This run uses the IHP SG13G2 PDK with a modified .lib file. The gates' delay, capacitance and power values were changed, so the results differ from those of the original IHP SG13G2. The other PDK files (.lef, .gds, wire RC) are unchanged.

===== config.mk =====
export PLATFORM = ihp-sg13g2
export DESIGN_NAME = bcd_display_ctrl
export DESIGN_NICKNAME = d
export VERILOG_FILES = /design/src/rtl/bcd_display_pkg.sv /design/src/rtl/bcd_seg_encode.sv /design/src/rtl/bcd_display_ctrl.sv
export SDC_FILE = /design/constraint.sdc
export NUM_CORES = 1
export LEC_CHECK = 0
export BUFFER_PORTS_ARGS = -buffer_cell sg13g2_buf_2
export CORE_AREA = 24 24 154 208
export DETAILED_ROUTE_END_ITERATION = 7
export DIE_AREA = 0 0 178 232
export LIB_FILES = /design/modified/sg13g2_stdcell_typ_1p20V_25C.lib
export SLEW_MARGIN = 10
export SYNTH_ARGS = -nofsm -noshare
export SYNTH_HDL_FRONTEND = slang
export SYNTH_HIERARCHICAL = 1
export SYNTH_SLANG_ARGS = --single-unit

===== constraint.sdc =====
create_clock -name clk -period 2.5 [get_ports clk]
set_input_delay 0.5 -clock clk [delete_from_list [all_inputs] [get_ports clk]]
set_output_delay 0.5 -clock clk [all_outputs]
set_load 0.01 [all_outputs]

===== src/rtl/bcd_display_pkg.sv =====
// rtl/bcd_display_pkg.sv - shared states, segment constants and sizes for bcd_display_ctrl
package bcd_display_pkg;

    localparam int NUM_DIGITS = 6;
    localparam int WIDTH_MAX  = 19;
    localparam int BCD_W      = 4 * NUM_DIGITS;

    typedef enum logic [1:0] {
        ST_IDLE = 2'd0,
        ST_CONV = 2'd1,
        ST_DONE = 2'd2
    } state_e;

    // Active-low {g,f,e,d,c,b,a}
    localparam logic [6:0] SEG_BLANK = 7'b1111111;
    localparam logic [6:0] SEG_0     = 7'b1000000;
    localparam logic [6:0] SEG_1     = 7'b1111001;
    localparam logic [6:0] SEG_2     = 7'b0100100;
    localparam logic [6:0] SEG_3     = 7'b0110000;
    localparam logic [6:0] SEG_4     = 7'b0011001;
    localparam logic [6:0] SEG_5     = 7'b0010010;
    localparam logic [6:0] SEG_6     = 7'b0000010;
    localparam logic [6:0] SEG_7     = 7'b1111000;
    localparam logic [6:0] SEG_8     = 7'b0000000;
    localparam logic [6:0] SEG_9     = 7'b0010000;

endpackage


===== src/rtl/bcd_seg_encode.sv =====
// rtl/bcd_seg_encode.sv - BCD nibble plus blank flag to active-low 7-segment pattern
module bcd_seg_encode
    import bcd_display_pkg::*;
(
    input  logic [3:0] nibble,
    input  logic       blank,
    output logic [6:0] seg
);

    always_comb begin
        seg = SEG_BLANK;
        if (!blank) begin
            case (nibble)
                4'd0:    seg = SEG_0;
                4'd1:    seg = SEG_1;
                4'd2:    seg = SEG_2;
                4'd3:    seg = SEG_3;
                4'd4:    seg = SEG_4;
                4'd5:    seg = SEG_5;
                4'd6:    seg = SEG_6;
                4'd7:    seg = SEG_7;
                4'd8:    seg = SEG_8;
                4'd9:    seg = SEG_9;
                default: seg = SEG_BLANK;
            endcase
        end
    end

endmodule


===== src/rtl/bcd_display_ctrl.sv =====
// rtl/bcd_display_ctrl.sv - double-dabble binary-to-BCD sequencer driving six registered HEX displays
// Optional leading-zero blanking: BCD_DISPLAY_LEAD_ZERO_BLANK_EN
module bcd_display_ctrl
    import bcd_display_pkg::*;
#(
    parameter int WIDTH = 8
) (
    input  logic             clk,
    input  logic             reset,
    input  logic             in_valid,
    output logic             in_ready,
    input  logic [WIDTH-1:0] in_data,
    output logic             done,
    output logic [6:0]       ho0,
    output logic [6:0]       ho1,
    output logic [6:0]       ho2,
    output logic [6:0]       ho3,
    output logic [6:0]       ho4,
    output logic [6:0]       ho5
);

    localparam int CNT_W = $clog2(WIDTH + 1);

    generate
        if (WIDTH < 1 || WIDTH > WIDTH_MAX) begin : g_width_check
            $error("bcd_display_ctrl: WIDTH must be in 1..19");
        end
    endgenerate

    state_e                         state_q, state_d;
    logic [WIDTH-1:0]               bin_q, bin_d;
    logic [BCD_W-1:0]               bcd_q, bcd_d;
    logic [CNT_W-1:0]               cnt_q, cnt_d;
    logic                           done_q, done_d;
    logic [NUM_DIGITS-1:0][6:0]     ho_q, ho_d;

    logic [BCD_W-1:0]               bcd_adj;
    logic [BCD_W+WIDTH-1:0]         shifted;
    logic [NUM_DIGITS-1:0]          blank;
    logic [NUM_DIGITS-1:0][6:0]     seg;

    // Add-3 correction happens before each shift, so the final shift leaves clean BCD.
    always_comb begin
        bcd_adj = '0;
        for (int i = 0; i < NUM_DIGITS; i++) begin
            bcd_adj[4*i +: 4] = (bcd_q[4*i +: 4] >= 4'd5) ? bcd_q[4*i +: 4] + 4'd3
                                                           : bcd_q[4*i +: 4];
        end
    end

    assign shifted = {bcd_adj, bin_q} << 1;

`ifdef BCD_DISPLAY_LEAD_ZERO_BLANK_EN
    logic lead_zero;

    // Ones digit is never blanked so a zero value still shows "0".
    always_comb begin
        blank     = '0;
        lead_zero = 1'b1;
        for (int i = NUM_DIGITS - 1; i > 0; i--) begin
            lead_zero = lead_zero && (bcd_q[4*i +: 4] == 4'd0);
            blank[i]  = lead_zero;
        end
    end
`else
    assign blank = '0;
`endif

    for (genvar g = 0; g < NUM_DIGITS; g++) begin : g_enc
        bcd_seg_encode u_enc (
            .nibble (bcd_q[4*g +: 4]),
            .blank  (blank[g]),
            .seg    (seg[g])
        );
    end

    always_comb begin
        state_d  = state_q;
        bin_d    = bin_q;
        bcd_d    = bcd_q;
        cnt_d    = cnt_q;
        ho_d     = ho_q;
        done_d   = 1'b0;
        in_ready = 1'b0;
        case (state_q)
            ST_IDLE: begin
                in_ready = 1'b1;
                if (in_valid) begin
                    bin_d   = in_data;
                    bcd_d   = '0;
                    cnt_d   = CNT_W'(WIDTH);
                    state_d = ST_CONV;
                end
            end
            ST_CONV: begin
                bcd_d = shifted[BCD_W+WIDTH-1:WIDTH];
                bin_d = shifted[WIDTH-1:0];
                cnt_d = cnt_q - CNT_W'(1);
                if (cnt_q == CNT_W'(1)) begin
                    state_d = ST_DONE;
                end
            end
            ST_DONE: begin
                ho_d    = seg;
                done_d  = 1'b1;
                state_d = ST_IDLE;
            end
            default: state_d = ST_IDLE;
        endcase
    end

    always_ff @(posedge clk) begin
        if (reset) begin
            state_q <= ST_IDLE;
            bin_q   <= '0;
            bcd_q   <= '0;
            cnt_q   <= '0;
            done_q  <= 1'b0;
            ho_q    <= {NUM_DIGITS{SEG_BLANK}};
        end else begin
            state_q <= state_d;
            bin_q   <= bin_d;
            bcd_q   <= bcd_d;
            cnt_q   <= cnt_d;
            done_q  <= done_d;
            ho_q    <= ho_d;
        end
    end

    assign done = done_q;
    assign ho0  = ho_q[0];
    assign ho1  = ho_q[1];
    assign ho2  = ho_q[2];
    assign ho3  = ho_q[3];
    assign ho4  = ho_q[4];
    assign ho5  = ho_q[5];

endmodule


===== ihp-sg13g2_excerpts/config.mk =====
# Excerpt of ihp-sg13g2/config.mk
# A value set with ?= is a default, which the design's own settings replace.
export DONT_USE_CELLS += \
sg13g2_lgcp_1 \
sg13g2_sighold \
sg13g2_slgcp_1 \
sg13g2_dfrbp_2
export IO_PLACER_V ?= Metal2
export IO_PLACER_H ?= Metal3
export MIN_ROUTING_LAYER    ?= Metal2
export MAX_ROUTING_LAYER    ?= Metal5

===== ihp-sg13g2_excerpts/tech.lef =====
# Excerpt of ihp-sg13g2/lef/sg13g2_tech.lef
LAYER Metal2
  TYPE ROUTING ;
  DIRECTION VERTICAL ;
  PITCH 0.48 ;
  WIDTH 0.20 ;
END Metal2
LAYER Metal3
  TYPE ROUTING ;
  DIRECTION HORIZONTAL ;
  PITCH 0.42 ;
  WIDTH 0.20 ;
END Metal3
LAYER Metal4
  TYPE ROUTING ;
  DIRECTION VERTICAL ;
  PITCH 0.48 ;
  WIDTH 0.20 ;
END Metal4
LAYER Metal5
  TYPE ROUTING ;
  DIRECTION HORIZONTAL ;
  PITCH 0.42 ;
  WIDTH 0.20 ;
END Metal5
# Excerpt of ihp-sg13g2/lef/sg13g2_stdcell.lef
SITE CoreSite
  CLASS CORE ;
  SIZE 0.48 BY 3.78 ;
END CoreSite

===== ihp-sg13g2_excerpts/setRC.tcl =====
# Excerpt of ihp-sg13g2/setRC.tcl
# Resistance in kohm and capacitance in pF, per um of wire. Final timing uses extracted values instead.
set_layer_rc -layer Metal2 -resistance 2.53519E-03 -capacitance 1.69121E-04
set_layer_rc -layer Metal3 -resistance 1.54329E-03 -capacitance 1.82832E-04
set_layer_rc -layer Metal4 -resistance 6.31424E-04 -capacitance 1.66454E-04
set_layer_rc -layer Metal5 -resistance 6.84051E-04 -capacitance 8.57431E-05
set_wire_rc -signal -resistance 2.07259E-03 -capacitance 1.73072E-04
set_wire_rc -clock -resistance 2.48603E-03 -capacitance 1.44812E-04

===== ihp-sg13g2_excerpts/modified/cells.lib =====
/* modified .lib: these are not the original PDK's values */
/* An excerpt, not the whole library; the values are the modified ones that the flow read. Cells:
   for some kinds of gate, the type with the most instances after synthesis (run 1). Some cells of
   the worst setup path after synthesis (run 1) are included. Delay tables are given for some arcs
   of that path, cut to the rows and columns near its slews and loads. Of an arc's conditions, only
   those that set its delay on the path are kept. Further tables are examples, with their first few
   index points only. Everything else is left out. */
/* /design/modified/sg13g2_stdcell_typ_1p20V_25C.lib (modified) */
library (sg13g2_stdcell_typ_1p20V_25C) {
  delay_model : table_lookup;
  capacitive_load_unit (1,pf);
  leakage_power_unit : "1pW";
  time_unit : "1ns";
  voltage_unit : "1V";
  input_threshold_pct_fall : 50;
  input_threshold_pct_rise : 50;
  nom_voltage : 1.2;
  output_threshold_pct_fall : 50;
  output_threshold_pct_rise : 50;
  slew_lower_threshold_pct_fall : 20;
  slew_lower_threshold_pct_rise : 20;
  slew_upper_threshold_pct_fall : 80;
  slew_upper_threshold_pct_rise : 80;
  power_lut_template (POWER_7x7ds1) {
    variable_1 : input_transition_time;
    variable_2 : total_output_net_capacitance;
  }
  lu_table_template (TIMING_DELAY_7x7ds1) {
    variable_1 : input_net_transition;
    variable_2 : total_output_net_capacitance;
  }
  power_lut_template (passive_POWER_7x1ds1) {
    variable_1 : input_transition_time;
  }
  cell (sg13g2_a21oi_1) {
    area : 9.072;
    cell_leakage_power : 196.9;
    pin (Y) {
      direction : "output";
      function : "!((A1*A2)+B1)";
    }
    pin (A1) {
      direction : "input";
      capacitance : 0.00289336;
      rise_capacitance : 0.00286648;
      fall_capacitance : 0.00292024;
    }
    pin (A2) {
      direction : "input";
      capacitance : 0.00292751;
      rise_capacitance : 0.00297199;
      fall_capacitance : 0.00288303;
    }
    pin (B1) {
      direction : "input";
      capacitance : 0.00276316;
      rise_capacitance : 0.00283085;
      fall_capacitance : 0.00269548;
    }
  }
  cell (sg13g2_a221oi_1) {
    area : 14.5152;
    pin (Y) {
      direction : "output";
      function : "!((A1*A2)+(B1*B2)+C1)";
      timing () {
        related_pin : "B1";
        timing_sense : negative_unate;
        timing_type : combinational;
        when : "(A1 * !A2 * B2 * !C1)";
        cell_rise (TIMING_DELAY_7x7ds1) {
          index_1 ("0.0186, 0.0966, 0.174");
          index_2 ("0.001, 0.0234");
          values ( \
            "0.143153, 0.444348", \
            "0.183158, 0.488925", \
            "0.212379, 0.527875" \
          );
        }
      }
    }
    pin (A1) {
      direction : "input";
      capacitance : 0.00284789;
      rise_capacitance : 0.0028236;
      fall_capacitance : 0.00287218;
    }
    pin (A2) {
      direction : "input";
      capacitance : 0.00288237;
      rise_capacitance : 0.00292873;
      fall_capacitance : 0.00283602;
    }
    pin (B1) {
      direction : "input";
      capacitance : 0.00280755;
      rise_capacitance : 0.00279956;
      fall_capacitance : 0.00281554;
    }
    pin (B2) {
      direction : "input";
      capacitance : 0.00289977;
      rise_capacitance : 0.00296184;
      fall_capacitance : 0.0028377;
    }
    pin (C1) {
      direction : "input";
      capacitance : 0.00274166;
      rise_capacitance : 0.00281604;
      fall_capacitance : 0.00266729;
    }
  }
  cell (sg13g2_and2_1) {
    area : 9.072;
    cell_leakage_power : 199.535;
    pin (X) {
      direction : "output";
      function : "(A*B)";
      timing () {
        related_pin : "A";
        timing_sense : positive_unate;
        timing_type : combinational;
        cell_rise (TIMING_DELAY_7x7ds1) {
          index_1 ("0.0186, 0.0966, 0.174");
          index_2 ("0.001, 0.0234, 0.039");
          values ( \
            "0.0914905, 0.186413, 0.246723", \
            "0.135912, 0.232178, 0.292383", \
            "0.165063, 0.262469, 0.322986" \
          );
        }
      }
    }
    pin (A) {
      direction : "input";
      capacitance : 0.00279682;
      rise_capacitance : 0.00279881;
      fall_capacitance : 0.00279481;
    }
    pin (B) {
      direction : "input";
      capacitance : 0.00278973;
      rise_capacitance : 0.00284845;
      fall_capacitance : 0.00273101;
    }
  }
  cell (sg13g2_buf_16) {
    area : 45.36;
    pin (X) {
      direction : "output";
      function : "A";
      timing () {
        related_pin : "A";
        timing_sense : positive_unate;
        timing_type : combinational;
        cell_fall (TIMING_DELAY_7x7ds1) {
          index_1 ("0.0966, 0.174, 0.3294");
          index_2 ("0.001, 0.3744");
          values ( \
            "0.109171, 0.182998", \
            "0.135973, 0.212026", \
            "0.17474, 0.256069" \
          );
        }
      }
    }
    pin (A) {
      direction : "input";
      capacitance : 0.0175614;
      rise_capacitance : 0.0178559;
      fall_capacitance : 0.0172669;
    }
  }
  cell (sg13g2_buf_8) {
    area : 23.5872;
    cell_leakage_power : 997.474;
    pin (X) {
      direction : "output";
      function : "A";
    }
    pin (A) {
      direction : "input";
      capacitance : 0.00882275;
      rise_capacitance : 0.00897012;
      fall_capacitance : 0.0086754;
    }
  }
  cell (sg13g2_dfrbpq_1) {
    area : 48.9888;
    cell_leakage_power : 1220.13;
    pin (Q) {
      direction : "output";
      function : "IQ";
      timing () {
        related_pin : "CLK";
        timing_sense : non_unate;
        timing_type : rising_edge;
        cell_fall (TIMING_DELAY_7x7ds1) {
          index_1 ("0.0186, 0.0966");
          index_2 ("0.001, 0.0234, 0.039");
          values ( \
            "0.217542, 0.294856, 0.343661", \
            "0.270571, 0.348063, 0.39706" \
          );
        }
      }
    }
    pin (CLK) {
      direction : "input";
      capacitance : 0.0034621;
      rise_capacitance : 0.00371169;
      fall_capacitance : 0.00317091;
      internal_power () {
        rise_power (passive_POWER_7x1ds1) {
          index_1 ("0.0186, 0.0966");
          values ( \
            "0.00839557, 0.00810198" \
          );
        }
      }
    }
    pin (D) {
      direction : "input";
      capacitance : 0.00177452;
      rise_capacitance : 0.00176191;
      fall_capacitance : 0.00178715;
    }
    pin (RESET_B) {
      direction : "input";
      capacitance : 0.00635832;
      rise_capacitance : 0.00637074;
      fall_capacitance : 0.00634798;
    }
    ff (IQ,IQN) {
      clear : "RESET_B'";
      clocked_on : "CLK";
      next_state : "D";
    }
  }
  cell (sg13g2_inv_1) {
    area : 5.4432;
    cell_leakage_power : 137.347;
    pin (Y) {
      direction : "output";
      function : "!(A)";
      timing () {
        related_pin : "A";
        timing_sense : negative_unate;
        timing_type : combinational;
        cell_rise (TIMING_DELAY_7x7ds1) {
          index_1 ("0.0186, 0.0966");
          index_2 ("0.001, 0.0234, 0.039");
          values ( \
            "0.0252946, 0.104423, 0.157609", \
            "0.0489951, 0.156676, 0.211981" \
          );
        }
      }
    }
    pin (A) {
      direction : "input";
      capacitance : 0.00346961;
      rise_capacitance : 0.00353223;
      fall_capacitance : 0.00340701;
    }
  }
  cell (sg13g2_mux2_1) {
    area : 18.144;
    cell_leakage_power : 591.214;
    pin (X) {
      direction : "output";
      function : "(!S*A0)+(S*A1)";
      timing () {
        related_pin : "A1";
        timing_sense : positive_unate;
        timing_type : combinational;
        cell_fall (TIMING_DELAY_7x7ds1) {
          index_1 ("0.0186, 0.0966, 0.174");
          index_2 ("0.001, 0.0234");
          values ( \
            "0.133851, 0.23704", \
            "0.177571, 0.282123", \
            "0.210725, 0.318209" \
          );
        }
      }
      internal_power () {
        related_pin : "S";
        rise_power (POWER_7x7ds1) {
          index_1 ("0.0186, 0.0966, 0.174");
          index_2 ("0.001, 0.0234");
          values ( \
            "0.0115275, 0.0120109", \
            "0.0114115, 0.0118703", \
            "0.0113719, 0.0117408" \
          );
        }
      }
    }
    pin (A0) {
      direction : "input";
      capacitance : 0.0025303;
      rise_capacitance : 0.00256894;
      fall_capacitance : 0.00249165;
    }
    pin (A1) {
      direction : "input";
      capacitance : 0.002625;
      rise_capacitance : 0.00266348;
      fall_capacitance : 0.00258651;
    }
    pin (S) {
      direction : "input";
      capacitance : 0.00459578;
      rise_capacitance : 0.0046379;
      fall_capacitance : 0.00455367;
    }
  }
  cell (sg13g2_nand2_1) {
    area : 7.2576;
    cell_leakage_power : 200.677;
    pin (Y) {
      direction : "output";
      function : "!(A*B)";
      timing () {
        related_pin : "A";
        timing_sense : negative_unate;
        timing_type : combinational;
        cell_rise (TIMING_DELAY_7x7ds1) {
          index_1 ("0.0186, 0.0966, 0.174");
          index_2 ("0.001, 0.0234");
          values ( \
            "0.0188559, 0.072094", \
            "0.0362756, 0.107496", \
            "0.0449688, 0.135546" \
          );
        }
      }
    }
    pin (A) {
      direction : "input";
      capacitance : 0.00346312;
      rise_capacitance : 0.00351317;
      fall_capacitance : 0.00341306;
    }
    pin (B) {
      direction : "input";
      capacitance : 0.00357374;
      rise_capacitance : 0.00371524;
      fall_capacitance : 0.00343224;
    }
  }
  cell (sg13g2_nor2_1) {
    area : 7.2576;
    cell_leakage_power : 176.627;
    pin (Y) {
      direction : "output";
      function : "!(A+B)";
      timing () {
        related_pin : "A";
        timing_sense : negative_unate;
        timing_type : combinational;
        cell_rise (TIMING_DELAY_7x7ds1) {
          index_1 ("0.0186, 0.0966");
          index_2 ("0.001, 0.0234, 0.039");
          values ( \
            "0.0599855, 0.247271, 0.375655", \
            "0.0938232, 0.291777, 0.420593" \
          );
        }
      }
    }
    pin (A) {
      direction : "input";
      capacitance : 0.00301027;
      rise_capacitance : 0.00298206;
      fall_capacitance : 0.00303849;
    }
    pin (B) {
      direction : "input";
      capacitance : 0.00288987;
      rise_capacitance : 0.00296284;
      fall_capacitance : 0.00281689;
    }
  }
  cell (sg13g2_o21ai_1) {
    area : 9.072;
    cell_leakage_power : 211.489;
    pin (Y) {
      direction : "output";
      function : "!((A1+A2)*B1)";
      timing () {
        related_pin : "B1";
        timing_sense : negative_unate;
        timing_type : combinational;
        when : "(!A1 * A2)";
        cell_fall (TIMING_DELAY_7x7ds1) {
          index_1 ("0.174, 0.3294");
          index_2 ("0.001, 0.0234");
          values ( \
            "0.0929112, 0.296", \
            "0.113953, 0.373552" \
          );
        }
      }
      internal_power () {
        related_pin : "B1";
        rise_power (POWER_7x7ds1) {
          index_1 ("0.0186, 0.0966, 0.174");
          index_2 ("0.001, 0.0234");
          values ( \
            "0.00255469, 0.00332939", \
            "0.00232333, 0.00297335", \
            "0.00254701, 0.00275514" \
          );
        }
      }
    }
    pin (A1) {
      direction : "input";
      capacitance : 0.00404586;
      rise_capacitance : 0.00415702;
      fall_capacitance : 0.0039347;
    }
    pin (A2) {
      direction : "input";
      capacitance : 0.00400872;
      rise_capacitance : 0.00423305;
      fall_capacitance : 0.00378439;
    }
    pin (B1) {
      direction : "input";
      capacitance : 0.00385156;
      rise_capacitance : 0.00395954;
      fall_capacitance : 0.00374357;
    }
  }
  cell (sg13g2_or2_1) {
    area : 9.072;
    cell_leakage_power : 134.427;
    pin (X) {
      direction : "output";
      function : "(A+B)";
      timing () {
        related_pin : "B";
        timing_sense : positive_unate;
        timing_type : combinational;
        cell_fall (TIMING_DELAY_7x7ds1) {
          index_1 ("0.0186, 0.0966");
          index_2 ("0.001, 0.0234, 0.039");
          values ( \
            "0.0946179, 0.165875, 0.205316", \
            "0.129775, 0.201983, 0.241782" \
          );
        }
      }
    }
    pin (A) {
      direction : "input";
      capacitance : 0.00232062;
      rise_capacitance : 0.00231174;
      fall_capacitance : 0.0023295;
    }
    pin (B) {
      direction : "input";
      capacitance : 0.00215929;
      rise_capacitance : 0.00220802;
      fall_capacitance : 0.00211055;
    }
  }
  cell (sg13g2_tiehi) {
    area : 7.2576;
    cell_leakage_power : 78.3892;
    pin (L_HI) {
      direction : "output";
      function : "1";
    }
  }
  cell (sg13g2_xor2_1) {
    area : 14.5152;
    cell_leakage_power : 260.592;
    pin (X) {
      direction : "output";
      function : "(A^B)";
      timing () {
        related_pin : "A";
        timing_sense : non_unate;
        timing_type : combinational;
        cell_rise (TIMING_DELAY_7x7ds1) {
          index_1 ("0.0186, 0.0966, 0.174");
          index_2 ("0.001, 0.0234, 0.039");
          values ( \
            "0.0734077, 0.238334, 0.351291", \
            "0.109175, 0.279709, 0.393034", \
            "0.131062, 0.314538, 0.428811" \
          );
        }
      }
    }
    pin (A) {
      direction : "input";
      capacitance : 0.00677942;
      rise_capacitance : 0.00686011;
      fall_capacitance : 0.00669872;
    }
    pin (B) {
      direction : "input";
      capacitance : 0.00606002;
      rise_capacitance : 0.00615579;
      fall_capacitance : 0.00596425;
    }
  }
}

# results with the modified .lib
* The excerpt's cells in the synthesized netlist (run 1)
** Instances and area
- dfrbpq_1 :: count 81, area of all instances 3968.1 um^2
- o21ai_1 :: count 76, area of all instances 689.5 um^2
- or2_1 :: count 58, area of all instances 526.2 um^2
- a21oi_1 :: count 46, area of all instances 417.3 um^2
- nand2_1 :: count 43, area of all instances 312.1 um^2
- mux2_1 :: count 42, area of all instances 762.0 um^2
- nor2_1 :: count 42, area of all instances 304.8 um^2
- inv_1 :: count 25, area of all instances 136.1 um^2
- buf_8 :: count 13, area of all instances 306.6 um^2
- a221oi_1 :: count 10, area of all instances 145.2 um^2
- buf_16 :: count 6, area of all instances 272.2 um^2
- and2_1 :: count 6, area of all instances 54.4 um^2
- xor2_1 :: count 4, area of all instances 58.1 um^2
- tiehi :: count 1, area of all instances 7.3 um^2
- types not in the excerpt (20) :: count 111, area of all instances 1226.2 um^2
- total :: count 564, area of all instances 9185.9 um^2

* Worst setup path after synthesis (run 1), arc by arc
Ideal clock, no wire load.
** Start of the path
- Kind :: reg-to-reg
- Launch clock arrival :: 0.0000 ns
** Arc by arc
- dfrbpq_1 :: pins CLK to Q, edges rise to fall, input transition 0.0000 ns, load 0.0365 pF, arc delay 0.3230 ns, output arrival 0.3230 ns
- buf_16 :: pins A to X, edges fall to fall, input transition 0.1658 ns, load 0.0280 pF, arc delay 0.1386 ns, output arrival 0.4617 ns
- a21o_1 :: pins A2 to X, edges fall to fall, input transition 0.0296 ns, load 0.0028 pF, arc delay 0.1653 ns, output arrival 0.6270 ns
- a221oi_1 :: pins B1 to Y, edges fall to rise, input transition 0.0410 ns, load 0.0079 pF, arc delay 0.2481 ns, output arrival 0.8751 ns
- o21ai_1 :: pins B1 to Y, edges rise to fall, input transition 0.2648 ns, load 0.0026 pF, arc delay 0.1219 ns, output arrival 0.9970 ns
- mux2_1 :: pins A1 to X, edges fall to fall, input transition 0.0991 ns, load 0.0021 pF, arc delay 0.1838 ns, output arrival 1.1808 ns
- or2_1 :: pins B to X, edges fall to fall, input transition 0.0478 ns, load 0.0018 pF, arc delay 0.1103 ns, output arrival 1.2911 ns
** At the end point
- Arrival time :: 1.2911 ns
- Data required time :: 2.3300 ns
- Setup slack :: 1.0389 ns

# results with the modified .lib
==> flow_metrics.py, run 1 <==
metrics = {
    "synthesis": {
        "syn_area_per_cell_um2": 16.29,
        "synth_comb_area_leader": "simple AND/OR/NAND/NOR gates",
        "syn_area_mm2": 0.009186,
        "synth-simple-area-share_pct": 19.50,
        "post_synth_inst_count": 564,
        "synth_compound_gate_area_share_pct": 17.18,
        "ys_seq_area_share_pct": 43.20,
        "synthDistinctLibCells": 34,
        "ys_ff_latch": 81,
        "synthMuxAreaShare_pct": 8.948,
        "yosysWarningCount": 9,
        "synth_xor_area_share_pct": 0.9481,
    },
    "cts": {
        "cts_resized": 0,
        "clk_path_buf_depth": 2,
        "cts.sinks": 81,
        "htree_levels": 4,
        "clkTransAtPathRegs_ps": 30,
        "clock_latency_ps": 330,
        "clockRootBuffer": "buf_8",
        "cts_tree": "built",
        "cts_setup_buffers": 0,
        "cts_hold_buf": 0,
        "cts_made_buffers": 17,
    },
    "drt": {
        "routed_via_density": 5.289,
        "drt_iter0_drc": 228,
        "route.vias.total": 4168,
        "routedWlPerCell_um": 19.49,
        "drc": 0,
        "final_antenna_net_count": 0,
        "routed_wl_mm": 15.36,
        "drt-pass1-iter-count": 4,
    },
    "sta": {
        "hold_viol_final": 0,
        "maxSlewHeadroom_pct": 81.38,
        "drv_fanout": 1,
        "worst_pin_slew_ps": 467.0,
        "fin_crit_sh_pct": 71.91,
        "tns_ps": 0,
        "timing.fmax_mhz": 556.2,
        "finClkSkew_ps": 6.616,
        "rsz0062_at_grt": "false",
        "setup_violations": 0,
        "final.min_clock_period_ps": 1798,
        "slew_viol_final": 0,
    },
    "cells_and_area": {
        "drive_gt1_share_pct": 10.53,
        "nNetsFinal": 786,
        "syn2layout_area_growth_pct": 19.91,
        "fin_cells": 788,
        "final_cell_mix": "dfrbpq_1, tiehi, o21ai_1, buf_1, or2_1",
        "diodes": 0,
    },
    "power_and_ir_drop": {
        "leakagePower_nw": 1201,
        "powerDensity_mw_per_mm2": 292.2,
        "ir_drop_mv": 2.543,
        "power_mw": 3.219,
    },
    "setup_path": {
        "critPathKind": "reg -> reg",
        "arrival_ps": 1970,
        "cp-end-kind": "register",
        "worstPathRequired_ps": 2670,
        "critPathLaunchType": "register",
        "path_max_fanout": 8,
    },
    "place": {
        "dp_hpwl_mm": 12.12,
        "port_buffers": 54,
        "routabilityCongestion": 0.5030,
        "place_inst": 756,
    },
    "floorplan": {
        "num_rows": 48,
        "initial_core_util_pct": 39.07,
        "die_h_um": 232,
        "core_mm2": 0.02351,
        "nWellTaps": 0,
        "die_w_um": 178,
        "pin_count": 55,
        "die_area_mm2": 0.04130,
    },
    "global_route": {
        "grt_pass1_vias": 4075,
        "grt_max_degree": 17,
        "antenna_found_initial": 0,
        "grt_pass1_wl_mm": 24.72,
        "grt_overflow": 0,
        "grtUsageTotal_pct": 5.145,
    },
    "hold_path": {
        "hold_path_class": "in -> reg",
    },
    "status": {
        "outcome": "finished, violations left",
        "violations": "max-fanout violations",
    },
    "flow_run": {
        "maxCapViolations": 0,
    },
}
==> worst paths after layout <==
path	start	to	slack [ps]	depth (start not counted)
setup / recovery	state_q[1]	ho3[0]	700	6
hold / removal	in_data[5]	bin_q[5]	410	3
setup reg to reg	state_q[1]	ho3[0]	700	6
hold reg to reg	bin_q[2]	bin_q[2]	470	2
==> registers in the layout (all words and copies together), names as in the netlist <==
register,count
bcd_q,24
state_q,2
ho5,7
ho1,7
ho0,7
bin_q,8
done,1
ho2,7
ho3,7
ho4,7
cnt_q,4
==> metrics by stage <==
stage | hold WS (ps) | worst slack [ps] | area [um2] | utilization, %
after CTS | 388.4 | 696.2 | 11020 | 46.84
after detailed placement | 452.6 | 720.6 | 10180 | 43.31
after global placement | 434.9 | 764.7 | 10180 | 43.31
final | 409.4 | 702.1 | 11020 | 46.84
after floorplan | 411.9 | 1039 | 9977 | -
after global routing | 369.4 | 551.9 | 11020 | 46.84
==> final cells by class <==
| cell class | count | area, um2 |
|---|---|---|
| Clock inverter | 15 | 81.65 |
| Sequential cell | 81 | 3968 |
| Inverter | 26 | 147.0 |
| Multi-Input combinational cell | 418 | 4278 |
| Fill cell | 1447 | 12500 |
| Timing Repair Buffer | 120 | 985.2 |
| Tie cell | 111 | 805.6 |
| Clock buffer | 17 | 749.3 |
==> kinds of logic (layout without fill, tap and decap cells) <==
logic type | Yosys count | count (layout)
compound gates | 159 | 159
xor+xnor | 6 | 6
buf+inv | 63 | 178
flops | 81 | 81
mux | 45 | 45
other cells | 2 | 111
simple gates | 208 | 208
==> layer usage <==
layer	wire length (um)	track usage (%)
Metal5	0	0
Metal2	9396	14.35
Metal3	5634	6.944
Metal4	324	0.04302
==> worst max-delay path: stages, from the launching register on <==
cell      delay (ps)
dfrbpq_1         430
inv_4            100
nor2_2           260
buf_1            210
buf_1            240
mux2_1           290
or2_1            120
==> where the power goes <==
part	switching, mW	internal [mW]
sequential	0.0123	1.28
clock	0.482	1.30
combinational	0.0885	0.0543
==> synth_stat cells (all sizes together) <==
| cell type | n | share of area, % |
|---|---|---|
| a21o | 16 | 2.2 |
| a21oi | 47 | 4.7 |
| a221oi | 10 | 1.6 |
| a22oi | 10 | 1.2 |
| and2 | 6 | 0.59 |
| buf | 37 | 8.5 |
| dfrbpq | 81 | 43 |
| inv | 26 | 1.6 |
| mux2 | 45 | 8.9 |
| nand2 | 43 | 3.4 |
| nand2b | 17 | 1.7 |
| nand3 | 13 | 1.3 |
| nand3b | 3 | 0.41 |
| nor2 | 43 | 3.4 |
| nor2b | 11 | 1.1 |
| nor3 | 6 | 0.83 |
| nor4 | 8 | 0.95 |
| o21ai | 76 | 7.5 |
| or2 | 58 | 5.7 |
| tiehi | 1 | 0.079 |
| tielo | 1 | 0.079 |
| xnor2 | 2 | 0.32 |
| xor2 | 4 | 0.63 |
Power figures use the tool's default switching activity.
==> inputs of run 2 (changes only) <==
==> constraint.sdc (replaced) <==
create_clock -name clk -period 1.6 [get_ports clk]
set_input_delay 0.32 -clock clk [delete_from_list [all_inputs] [get_ports clk]]
set_output_delay 0.32 -clock clk [all_outputs]
set_load 0.01 [all_outputs]
# results with the modified .lib
==> run 2 against run 1 <==
The run still ends with max-fanout violations unresolved. Global-route usage grew 0.24 points. Critical endpoint is now ho2[3]. Total power grew 57%. Count of clock-buffer cells in the layout is the same. Sequential cell count is the same. Worst setup slack lost 570 ps. Final cell count grew 2.2%. Critical path type unchanged. Utilization grew 0.63 points. Highest routed layer unchanged. Fmax grew 23%. Via count grew 2.6%. Clock skew grew 3.9 ps. Die area is the same. Clock power grew 57%.
==> flow_metrics.py, run 2 (same netlist as run 1, synthesis figures left out) <==
metrics = {
    "status": {
        "outcome": "finished, violations left",
        "violations": "max-fanout violations",
    },
    "cts": {
        "clkTransAtPathRegs_ps": 30,
        "cts_tree": "built",
        "cts.sinks": 81,
        "clockRootBuffer": "buf_8",
        "htree_levels": 4,
        "clock_latency_ps": 330,
        "cts_made_buffers": 17,
        "clk_path_buf_depth": 2,
    },
    "setup_path": {
        "critPathLaunchType": "register",
        "rr_endpoint": "ho2[3]",
        "r2r_start": "bcd_q[10]",
        "worstPathRequired_ps": 1770,
        "arrival_ps": 1640,
        "critPathKind": "reg -> reg",
        "rr_worst_depth": 6,
        "cp-end-kind": "register",
        "r2r_slack_ps": 130,
        "path_max_fanout": 8,
    },
    "power_and_ir_drop": {
        "p_switching_uw": 923.1,
        "power_mw": 5.049,
        "ir_drop_mv": 5.920,
        "power_frac_seq_pct": 40.0,
        "leakagePower_nw": 1197,
        "power_frac_clock_pct": 55.4,
        "p_int_mw": 4.124,
        "comb_power_share_pct": 4.6,
        "powerDensity_mw_per_mm2": 452.2,
        "netSwitchingFraction_pct": 18.28,
    },
    "global_route": {
        "grt_pass1_vias": 4139,
        "grt_pass1_wl_mm": 25.71,
        "grt_max_degree": 17,
        "grt_overflow": 0,
        "antenna_found_initial": 0,
        "grtUsageTotal_pct": 5.384,
    },
    "drt": {
        "drt-pass1-iter-count": 5,
        "routed_wl_mm": 16.09,
        "routed_via_density": 5.314,
        "final_antenna_net_count": 0,
        "route.vias.total": 4278,
        "drt_iter0_drc": 192,
        "routedWlPerCell_um": 19.98,
        "drc": 0,
    },
    "sta": {
        "rsz0062_at_grt": "false",
        "final.min_clock_period_ps": 1467,
        "maxSlewHeadroom_pct": 86.90,
        "finClkSkew_ps": 10.54,
        "setup_violations": 0,
        "timing.fmax_mhz": 681.5,
        "tns_ps": 0,
        "fin_crit_sh_pct": 91.72,
        "drv_fanout": 1,
        "worst_pin_slew_ps": 328.4,
        "fin_hold_ws_ps": 232.2,
        "slew_viol_final": 0,
        "setup_ws_ps": 132.5,
        "hold_viol_final": 0,
    },
    "cells_and_area": {
        "post-route-util_pct": 47.48,
        "drive_gt1_share_pct": 12.30,
        "top_register": "bcd_q",
        "nNetsFinal": 803,
        "syn2layout_area_growth_pct": 21.53,
        "fin_area_mm2": 0.01116,
        "fin_cells": 805,
        "layout_commonest_cell": "tiehi",
        "final_cell_mix": "tiehi, dfrbpq_1, o21ai_1, buf_2, buf_1",
        "largest_reg_flops": 24,
        "top_regs": "bcd_q: 24 flops, bin_q: 8 flops",
        "diodes": 0,
    },
    "floorplan": {
        "die_w_um": 178,
        "core_mm2": 0.02351,
        "pin_count": 55,
        "die_h_um": 232,
        "initial_core_util_pct": 39.07,
        "nWellTaps": 0,
        "die_area_mm2": 0.04130,
        "num_rows": 48,
    },
    "hold_path": {
        "hold-path-endpoint": "bin_q[4]",
        "hold_path_class": "in -> reg",
        "hp-start": "in_data[4]",
        "hold_path_depth": 3,
    },
    "place": {
        "dpl_cell_area_mm2": 0.01032,
        "place_ws_ps": 144.6,
        "place_inst": 772,
        "dp_hpwl_mm": 12.63,
        "port_buffers": 54,
        "routabilityCongestion": 0.5052,
    },
    "flow_run": {
        "maxCapViolations": 0,
    },
}
-- run 2: changes by cell type in the layout (fill, tap and decap cells not counted), sizes merged --
cell	previous run	this run
buf	137	154
-- run 2: worst max-delay path, stage by stage (launching register included) --
cell and delay [ps]:
dfrbpq_1 330, buf_1 230, nor3_2 130, o21ai_1 200, nand3_1 110, mux2_1 180, or2_1 120
-- run 2: per-layer routing --
metal	vias up	GRT usage, %	wire (um)
Metal2	1817	15.40	9894
Metal4	0	0	416
Metal1	2371	-	-
Metal5	-	0	0
Metal3	90	6.995	5775
-- run 2: final cells by class --
class                      instances  area (um2)
clock inverter                    15       81.65
multi-input combinational        418        4278
timing repair buffer             137        1132
clock buffer                      17       749.3
fill                            1414       12350
tie                              111       805.6
inverter                          26       147.0
sequential                        81        3970
-- run 2: worst max path at each step --
stage | from | end | slack [ps] | cells past startpoint
final | bcd_q[10] | ho2[3] | 130 | 6
after global routing | state_q[1] | bin_q[1] | 30 | 5
after CTS | bcd_q[15] | ho3[3] | 110 | 5
after detailed placement | in_valid | bin_q[2] | 140 | 6
after global placement | bcd_q[15] | ho3[3] | 210 | 5
after floorplan | bcd_q[16] | ho4[6] | 140 | 6
-- run 2: power groups by stage --
stage / sequential [mW] / combinational (mW) / clock, mW
after floorplan: 2.03 / 0.177 / 0
after global placement: 2.04 / 0.225 / 0
after detailed placement: 2.04 / 0.229 / 0
after CTS: 2.02 / 0.230 / 2.85
after global routing: 2.02 / 0.265 / 2.92
final: 2.02 / 0.233 / 2.80
-- run 2: what timing repair did --
action	CTS	global route
hold buffers	0	0
setup buffers	0	1
gates resized for setup	0	1
endpoints found under the setup margin	0	2
